$ cat config.mk
export PLATFORM = asap7
export DESIGN_NAME = sar_search
export DESIGN_NICKNAME = d
export VERILOG_FILES = /design/src/rtl/sar_search.sv
export SDC_FILE = /design/constraint.sdc
export NUM_CORES = 1
export LEC_CHECK = 0
export BUFFER_PORTS_ARGS = -buffer_cell BUFx2_ASAP7_75t_R
export CAP_MARGIN = 20
export CORE_MARGIN = 0.75
export CORE_UTILIZATION = 51
export CORNER = BC
export CTS_BUF_LIST = BUFx8_ASAP7_75t_R
export DETAILED_ROUTE_END_ITERATION = 6
export PLACE_DENSITY = 0.75
export RECOVER_POWER = 50
export SLEW_MARGIN = 15
export SYNTH_ARGS = -nofsm -noshare
export SYNTH_HDL_FRONTEND = slang
export SYNTH_SLANG_ARGS = --single-unit
$ cat constraint.sdc
# times in ps, capacitances in fF
create_clock -name clk -period 250 [get_ports clk]
set_input_delay 50 -clock clk [delete_from_list [all_inputs] [get_ports clk]]
set_output_delay 50 -clock clk [all_outputs]
set_load 2 [all_outputs]
$ cat src/rtl/sar_search.sv
// Successive-approximation search controller driving a magnitude comparator, MSB first.
// Latency start->done = probes+1 cycles (max WIDTH+1); start is ignored while busy.
module sar_search #(
  parameter int WIDTH = 4,
  localparam int PW = $clog2(WIDTH + 1),
  localparam int KW = (WIDTH > 1) ? $clog2(WIDTH) : 1
) (
  input  logic             clk,
  input  logic             rst,
  input  logic             start_i,
  input  logic             cmp_gt_i,
  input  logic             cmp_eq_i,
  input  logic             cmp_lt_i,
  output logic [WIDTH-1:0] guess_o,
  output logic             guess_vld_o,
  output logic             busy_o,
  output logic             done_o,
  output logic [WIDTH-1:0] result_o,
  output logic [PW-1:0]    probes_o,
  output logic             err_o
);

  typedef enum logic [1:0] {IDLE, PROBE, DONE} state_t;

  state_t           state_q, state_d;
  logic [WIDTH-1:0] acc_q, acc_d;
  logic [KW-1:0]    k_q, k_d;
  logic [PW-1:0]    cnt_q, cnt_d;
  logic [WIDTH-1:0] result_q, result_d;
  logic [PW-1:0]    probes_q, probes_d;
  logic             err_q, err_d;
  logic             done_q, done_d;
  logic [WIDTH-1:0] trial;
  logic             finish;

  assign trial = acc_q | (WIDTH'(1) << k_q);

  always_ff @(posedge clk or posedge rst) begin
    if (rst) begin
      state_q  <= IDLE;
      acc_q    <= '0;
      k_q      <= '0;
      cnt_q    <= '0;
      result_q <= '0;
      probes_q <= '0;
      err_q    <= 1'b0;
      done_q   <= 1'b0;
    end else begin
      state_q  <= state_d;
      acc_q    <= acc_d;
      k_q      <= k_d;
      cnt_q    <= cnt_d;
      result_q <= result_d;
      probes_q <= probes_d;
      err_q    <= err_d;
      done_q   <= done_d;
    end
  end

  always_comb begin
    state_d  = state_q;
    acc_d    = acc_q;
    k_d      = k_q;
    cnt_d    = cnt_q;
    result_d = result_q;
    probes_d = probes_q;
    err_d    = err_q;
    done_d   = 1'b0;
    finish   = 1'b0;
    case (state_q)
      PROBE: begin
        cnt_d = cnt_q + PW'(1);
        case ({cmp_gt_i, cmp_eq_i, cmp_lt_i})
          3'b010: begin
            result_d = trial;
            finish   = 1'b1;
          end
          3'b100, 3'b001: begin
            // lt keeps the trial bit, gt drops it
            if (cmp_lt_i) acc_d = trial;
            if (k_q == '0) begin
              result_d = cmp_lt_i ? trial : acc_q;
              finish   = 1'b1;
            end else begin
              k_d = k_q - KW'(1);
            end
          end
          default: begin
            err_d    = 1'b1;
            result_d = acc_q;
            finish   = 1'b1;
          end
        endcase
        if (finish) begin
          state_d  = DONE;
          done_d   = 1'b1;
          probes_d = cnt_q + PW'(1);
        end
      end
      default: begin
        if (start_i) begin
          state_d  = PROBE;
          acc_d    = '0;
          k_d      = KW'(WIDTH - 1);
          cnt_d    = '0;
          result_d = '0;
          probes_d = '0;
          err_d    = 1'b0;
        end
      end
    endcase
  end

  assign guess_o     = (state_q == PROBE) ? trial : '0;
  assign guess_vld_o = (state_q == PROBE);
  assign busy_o      = (state_q == PROBE);
  assign done_o      = done_q;
  assign result_o    = result_q;
  assign probes_o    = probes_q;
  assign err_o       = err_q;

endmodule
==> results.yml, run 1 <==
sta:
  setup_slack_ps: 16.5
  final.period_utilization: 0.934
  setup_viol: 0
  skew_ps: 1.34
  relSlewSlack: 0.609
  post-route-min-period_ps: 234
  hold_violations: 0
  rsz0062_at_grt: "false"
  drv_slew: 0
  setup-tns-final_ps: 0
  fmax_mhz: 4280
  worst_pin_slew_ps: 125
die:
  die_h_um: 6.99
  fp.dieW_um: 6.99
  io_pins: 21
  coreArea_um2: 29.5
  dieArea_um2: 48.9
  start_util: 0.522
  rows: 20
yosys:
  synth_most_common_cell: "DFFASRHQNx1"
  ys.flop_type: "DFFASRHQNx1"
  synth_cell_types: 27
  synth_seq_cells: 20
  synth_warnings: 1
  yosysSeqAreaShare: 0.493
  syn-instance-count: 104
  syn_area_per_cell_um2: 0.148
  async_reset_ff_frac: 1.00
  synth_top_cell_area_share: 0.493
  yosysTopAreaCell: "DFFASRHQNx1"
  syn-cell-area_um2: 15.4
  yosys-top-cells-area: "DFFASRHQNx1, AO32x2, INVx1, NAND2x1, AO21x1"
  synthTopCellsByCount: "DFFASRHQNx1, INVx1, NAND2x1, AO21x1, AO32x2"
worst_setup_path:
  path_buf_inv: 2
  crit_path_max_incr_delay_ps: 56
  crit_family: "buffers and inverters"
  crit_chain: "NAND2x2, INVx1, BUFx2"
  cp.arrival_ps: 184
  cp_slowest_cell: "DFFASRHQNx1"
  end_kind: "output port"
  critPathLaunchType: "register"
  critPathKind: "reg2out"
  crit_fanout: 13
  worst_ep_required_time_ps: 200
global_routing:
  grt_pass1_vias: 995
  track_usage: 0.0647
  grt_pass1_wl_um: 412
  grt_start_max_net_pins: 21
  globalRouteOverflowTotal: 0
power:
  power_leakage_nw: 8.48
  ir_drop_mv: 10.4
  powerDensity_nw_per_um2: 27600
  power.total_w: 0.000520
drt:
  num_vias: 1021
  viasPerCell: 5.61
  postRouteWirelength_um: 236
  wl_per_cell_um: 1.30
  firstDrtPassIters: 2
  detail-route-antenna-nets: 0
  drc: 0
  drt_iter0_drc: 4
worst_hold_path:
  hp-class: "in2reg"
clock_tree:
  cts_max_path_buffers: 2
  clock_sinks: 20
  cts_made_buffers: 3
  hold_buffers: 0
  cts_tree: "built"
  cts_setup_buffers: 0
  path_clk_slew_ps: 11
  cts_resized: 0
  clockRootBuffer: "BUFx8"
  htreeDepth: 1
  insertion_delay_ps: 34
final_layout:
  multi_input_area_um2: 6.39
  num-nets-final: 150
  fill_cells: 167
  instances_no_fill: 182
  diodes: 0
  seqCellArea_um2: 7.58
  drive_gt1_frac: 0.324
  areaGrowthSynthToFinish_pct: 22.7
placement:
  pre_cts_slack_ps: 64.2
  place_inst: 179
  hpwl_um: 188
  port_buffers: 20
  gp_congestion: 0.469
status:
  status: "finished clean"
run:
  maxCapViolations: 0
-- worst paths after layout --
check,from,endpoint,slack (ps),cells past startpoint
min,start_i,state_q[1],30,2
max in group asynchronous,rst,probes_o[0],184,2
min in group asynchronous,rst,result_o[1],44,2
max,state_q[1],guess_vld_o,16,3
min reg2reg,acc_q[1],acc_q[1],43,1
max reg2reg,state_q[1],err_o,66,4
-- per-layer routing --
layer	vias to the layer above	wire [um]	track usage
M6	0	0	0
M2	557	91	0.138
M3	53	118	0.130
M1	396	-	-
M5	0	10	0.0316
M4	15	16	0.0170
M7	-	0	0
-- final cells by class --
cell class	instances	share of cell area
Inverter	20	0.0464
Tap cell	40	0.0618
Multi-Input combinational cell	59	0.338
Sequential cell	20	0.402
Clock buffer	3	0.0278
Timing Repair Buffer	20	0.0773
Tie cell	20	0.0464
-- placed cells by master (no fill, tap or decap) --
cell type,synthesis,routed
AND2x2,1,1
AND3x1,1,1
AO21x1,7,7
AO221x1,1,1
AO32x2,7,7
AOI21x1,2,2
BUFx2,1,20
BUFx8,0,3
DFFASRHQNx1,20,20
INVx1,19,20
NAND2x1,9,9
NAND2x2,1,1
NOR2x1,5,5
NOR2x2,1,1
OA211x2,1,1
OA21x2,5,5
OAI21x1,4,4
OAI22x1,1,1
OR2x2,3,3
OR3x1,3,3
OR4x1,2,2
TIEHIx1,1,20
XNOR2x1,1,1
XNOR2x2,3,3
XOR2x2,1,1
-- power by group --
| part | switching, W | internal [W] | total [W] | leakage [nW] |
|---|---|---|---|---|
| logic | 0.000130 | 0.000109 | 0.000239 | 5.86 |
| clock network | 0.0000366 | 0.0000545 | 0.0000912 | 0.457 |
| registers | 0.0000359 | 0.000154 | 0.000190 | 2.16 |
-- metrics by stage --
| step | instance area, um^2 | hold WS, ps | utilization |
|---|---|---|---|
| 4_1_cts | 18.9 | 29.5 | 0.641 |
| 2_1_floorplan | 16.2 | 40.4 | - |
| 3_5_place_dp | 18.4 | 42.7 | 0.623 |
| 6_report | 18.9 | 29.7 | 0.641 |
| 5_1_grt | 18.9 | 30.3 | 0.641 |
| 3_3_place_gp | 18.4 | 42.1 | 0.623 |
-- cell families (layout without fill, tap and decap cells) --
kind of cell / Yosys count / after routing / synth area share
flops: 20 / 20 / 0.493
simple gates: 26 / 26 / 0.157
compound gates: 28 / 28 / 0.205
buf+inv: 24 / 43 / 0.0891
xor+xnor: 5 / 5 / 0.0531
other cells: 1 / 20 / 0.00284
-- flip-flops by register name (all words and copies together) (netlist names) --
name	count
err_o	1
cnt_q	3
done_o	1
state_q	2
acc_q	4
probes_o	3
k_q	2
result_o	4
Power figures use the tool's default switching activity.
==> inputs of run 2 (changes only) <==
ABC_AREA = 1   (was not set)
PLACE_DENSITY = 0.74   (was 0.75)
==> run 2 against run 1 <==
  * Clock power is 7.8% higher
  * Maximum frequency rose by 1.0%
  * Largest cell class is now multi-input combinational cells
  * Critical endpoint is now guess_o[0]
  * Worst hold slack got worse by 2.4 ps
==> results.yml, run 2 <==
drt:
  drt_iter0_drc: 16
  drc: 0
  m4_length_um: 18
  viasPerCell: 5.66
  num_vias: 1195
  m2_length_um: 115
  wl_m3_um: 144
  wl_per_cell_um: 1.37
  detail-route-antenna-nets: 0
  firstDrtPassIters: 2
  postRouteWirelength_um: 289
yosys:
  yosysSeqAreaShare: 0.409
  synth_most_common_cell: "INVx1"
  synthTopCellsByCount: "INVx1, DFFASRHQNx1, NAND2x1, NAND3x1, OAI21x1"
  syn_area_per_cell_um2: 0.145
  synth_cell_types: 22
  yosys-top-cells-area: "DFFASRHQNx1, NAND3x1, OAI21x1, NAND2x1, NAND2x2"
  async_reset_ff_frac: 1.00
  synth_warnings: 1
  synth_top_cell_area_share: 0.409
  syn-cell-area_um2: 18.5
  yosysTopAreaCell: "DFFASRHQNx1"
  ys.flop_type: "DFFASRHQNx1"
  synth_seq_cells: 20
  syn-instance-count: 128
worst_hold_path:
  hp-start: "start_i"
  hold_depth: 2
  min_to: "state_q[1]"
  hp-class: "in2reg"
sta:
  skew_ps: 1.09
  hold_violations: 0
  fmax_mhz: 4330
  drv_slew: 0
  worst_pin_slew_ps: 121
  post-route-min-period_ps: 231
  setup-tns-final_ps: 0
  setup_viol: 0
  final.period_utilization: 0.925
  rsz0062_at_grt: "false"
  relSlewSlack: 0.623
final_layout:
  multi_input_area_um2: 9.04
  layout_commonest_cell: "INVx1"
  final_cell_mix: "INVx1, DFFASRHQNx1, TIEHIx1, BUFx2"
  areaGrowthSynthToFinish_pct: 19.8
  num-nets-final: 174
  diodes: 0
  seqCellArea_um2: 7.58
  drive_gt1_frac: 0.269
  fill_cells: 189
  fin_util: 0.623
power:
  powerDensity_nw_per_um2: 31500
  ir_drop_mv: 8.61
  power_leakage_nw: 10.2
placement:
  port_buffers: 20
  gp_congestion: 0.496
  hpwl_um: 227
worst_setup_path:
  r2r_slack_ps: 60
  reg2regPathDepth: 7
  critPathLaunchType: "register"
  cp.arrival_ps: 181
  critPathKind: "reg2out"
  r2r-end: "probes_o[1]"
  end_kind: "output port"
  crit_fanout: 5
  rr_startpoint: "state_q[0]"
  worst_ep_required_time_ps: 200
global_routing:
  grt_pass1_vias: 1112
  grt_start_max_net_pins: 21
  grt_pass1_wl_um: 509
  globalRouteOverflowTotal: 0
  track_usage: 0.0708
clock_tree:
  cts_made_buffers: 3
  path_clk_slew_ps: 12
  cts_tree: "built"
  cts_setup_buffers: 0
  cts_resized: 0
  htreeDepth: 1
  cts_max_path_buffers: 2
  clockRootBuffer: "BUFx8"
  clock_sinks: 20
  hold_buffers: 0
  insertion_delay_ps: 34
die:
  die_h_um: 7.53
  dieArea_um2: 56.6
  start_util: 0.520
  coreArea_um2: 35.6
  rows: 22
  io_pins: 21
  fp.dieW_um: 7.53
run:
  maxCapViolations: 0
status:
  status: "finished clean"
-- run 2: changes by cell type in the layout (fill, tap and decap cells not counted), sizes merged, moves of 6 or more --
cell,before,now
AO32,7,1
INV,20,28
NAND2,10,21
OAI21,4,12
NAND3,0,14
-- run 2: power breakdown --
group | switching [W] | internal (W) | leakage [nW]
logic | 0.000246 | 0.000140 | 7.55
clock network | 0.0000418 | 0.0000565 | 0.506
registers | 0.0000422 | 0.000172 | 2.16
total | 0.000330 | 0.000368 | 10.2
-- run 2: logic make-up (layout without fill, tap and decap cells) --
family | count (synthesis) | after routing | share of synthesized area
DFF | 20 | 20 | 0.409
other | 1 | 20 | 0.00236
and+or+nand+nor | 46 | 46 | 0.301
xor gates and xnor gates | 1 | 1 | 0.00866
buffers and inverters | 31 | 51 | 0.100
AOI/OAI and AO/OA | 29 | 29 | 0.179
-- run 2: worst max-delay path by stage --
stage	startpoint	end	slack, ps	cells after the start
finish	k_q[1]	guess_o[0]	19	5
floorplan	k_q[1]	guess_o[0]	76	4
global route	k_q[1]	guess_o[0]	13	5
detailed placement	cmp_lt_i	probes_o[1]	48	8
global placement	cmp_lt_i	probes_o[1]	51	8
CTS	k_q[1]	guess_o[0]	20	5
-- run 2: layer usage --
layer,part of all wire,track usage
M6,0,0
M2,0.40,0.161
M3,0.50,0.138
M5,0.035,0.0278
M7,0,0
M4,0.062,0.0205
-- run 2: area by class of cell --
type | instances | area share
multi-input combinational | 76 | 0.408
clock inverter | 1 | 0.00329
timing repair buffer | 20 | 0.0657
clock buffer | 3 | 0.0237
inverter | 27 | 0.0605
sequential | 20 | 0.342
tap | 44 | 0.0579
tie | 20 | 0.0394
-- run 2: stage by stage --
step           std cells  hold WS, ps  power [W]  worst slack (ps)  instance area (um^2)
2_1_floorplan        147         36.9   0.000550              76.4                  19.3
3_3_place_gp         207         38.2   0.000600              51.2                  21.6
3_5_place_dp         207         38.2   0.000605              48.2                  21.6
4_1_cts              211         26.7   0.000703              19.6                  22.2
5_1_grt              211         26.2   0.000729              12.5                  22.2
6_report             211         27.3   0.000699              18.9                  22.2
-- run 2: worst max-delay path, stage by stage, from the launching register on --
cell,delay (ps)
DFFASRHQNx1,55
AND2x2,27
INVx1,18
NAND2x1,13
AND2x2,18
BUFx2,15
==> inputs of run 3 (changes only) <==
CTS_BUF_LIST = not set   (was BUFx8_ASAP7_75t_R)
==> run 3 against run 2 <==
  * Clock power fell by 41%
  * Register-to-register slack barely moved
  * Combinational power barely moved
  * Non-clock buffer count did not move
  * Clock skew rose by 2.1 ps
  * Sequential share of layout area rose by 0.50 points
  * Global-route usage fell by 0.16 points
  * Sequential cell count did not move
  * Worst hold slack got worse by 3.7 ps
  * Via count fell by 0.59%
  * Clock-buffer cell count did not move
  * Highest routed layer unchanged
==> results.yml, run 3 (same netlist as run 2, synthesis figures left out) <==
global_routing:
  track_usage: 0.0692
  globalRouteOverflowTotal: 0
  grt_pass1_vias: 1110
  grt_start_max_net_pins: 21
  grt_pass1_wl_um: 504
clock_tree:
  htreeDepth: 1
  cts_tree: "built"
  hold_buffers: 0
  cts_max_path_buffers: 2
  cts_setup_buffers: 0
  clock_sinks: 20
  clockRootBuffer: "BUFx2"
  insertion_delay_ps: 35
  cts_resized: 0
  path_clk_slew_ps: 27
  cts_made_buffers: 3
worst_setup_path:
  cp.arrival_ps: 186
  crit_fanout: 5
  r2r_slack_ps: 59
  critPathKind: "reg2out"
  end_kind: "output port"
  critPathLaunchType: "register"
  rr_startpoint: "state_q[0]"
  reg2regPathDepth: 7
  r2r-end: "probes_o[1]"
  worst_ep_required_time_ps: 200
drt:
  num_vias: 1188
  postRouteWirelength_um: 283
  detail-route-antenna-nets: 0
  wl_m3_um: 142
  m4_length_um: 18
  firstDrtPassIters: 2
  wl_per_cell_um: 1.34
  m2_length_um: 113
  viasPerCell: 5.63
  drt_iter0_drc: 14
  drc: 0
power:
  powerDensity_nw_per_um2: 30000
  ir_drop_mv: 8.25
  power.total_w: 0.000656
  power_leakage_nw: 9.88
final_layout:
  areaGrowthSynthToFinish_pct: 18.0
  num-nets-final: 174
  final_cell_mix: "INVx1, BUFx2, DFFASRHQNx1, TIEHIx1"
  layout_commonest_cell: "INVx1"
  fill_cells: 194
  diodes: 0
  instances_no_fill: 211
  drive_gt1_frac: 0.263
worst_hold_path:
  hp-class: "in2reg"
  min_to: "state_q[1]"
  hp-start: "start_i"
  hold_depth: 2
die:
  die_h_um: 7.53
  coreArea_um2: 35.6
  dieArea_um2: 56.6
  io_pins: 21
  start_util: 0.520
  rows: 22
  fp.dieW_um: 7.53
sta:
  fmax_mhz: 4250
  worst_pin_slew_ps: 120
  setup-tns-final_ps: 0
  drv_slew: 0
  final.period_utilization: 0.942
  setup_viol: 0
  hold_violations: 0
  relSlewSlack: 0.623
  post-route-min-period_ps: 236
  skew_ps: 3.21
  setup_slack_ps: 14.5
  rsz0062_at_grt: "false"
placement:
  port_buffers: 20
  pre_cts_slack_ps: 48.2
  hpwl_um: 227
  gp_congestion: 0.496
  place_inst: 207
run:
  maxCapViolations: 0
status:
  status: "finished clean"
run 3: report_power, final:
| part | total, W | switching, W | internal (W) |
|---|---|---|---|
| Sequential | 0.000213 | 0.0000421 | 0.000171 |
| Clock | 0.0000580 | 0.0000394 | 0.0000186 |
| Combinational | 0.000386 | 0.000246 | 0.000140 |
run 3: worst max-delay path, stage by stage, from the launching register on:
cell,delay (ps)
DFFASRHQNx1,58
AND2x2,27
INVx1,18
NAND2x1,13
AND2x2,18
BUFx2,15
run 3: stage by stage:
step	hold WS (ps)	utilization	area [um^2]
floorplan	36.9	-	19.3
global placement	38.2	0.606	21.6
detailed placement	38.2	0.606	21.6
CTS	21.8	0.614	21.9
global route	20.5	0.614	21.9
finish	23.6	0.614	21.9
run 3: final cells by class:
class                   instances  area [um^2]  share of cell area
well taps                      44         1.28              0.0587
multi-input cells              76         9.04               0.414
tie cells                      20        0.875              0.0400
clock inverters                 1       0.0729             0.00334
clock buffers                   3        0.219              0.0100
flip-flops and latches         20         7.58               0.347
repair buffers                 20         1.46              0.0667
inverters                      27         1.33              0.0607
run 3: per-layer routing:
| metal | part of all wire | GRT usage | vias to the layer above |
|---|---|---|---|
| M7 | 0 | 0 | - |
| M6 | 0 | 0 | 0 |
| M5 | 0.032 | 0.0232 | 0 |
| M4 | 0.064 | 0.0183 | 14 |
| M3 | 0.50 | 0.136 | 54 |
| M2 | 0.40 | 0.161 | 661 |
| M1 | - | - | 459 |
run 3: worst max path at each step:
stage	start	to	slack [ps]
after global placement	cmp_lt_i	probes_o[1]	51
final	k_q[1]	guess_o[0]	14
after global routing	k_q[1]	guess_o[0]	7
after floorplan	k_q[1]	guess_o[0]	76
after detailed placement	cmp_lt_i	probes_o[1]	48
after CTS	k_q[1]	guess_o[0]	15
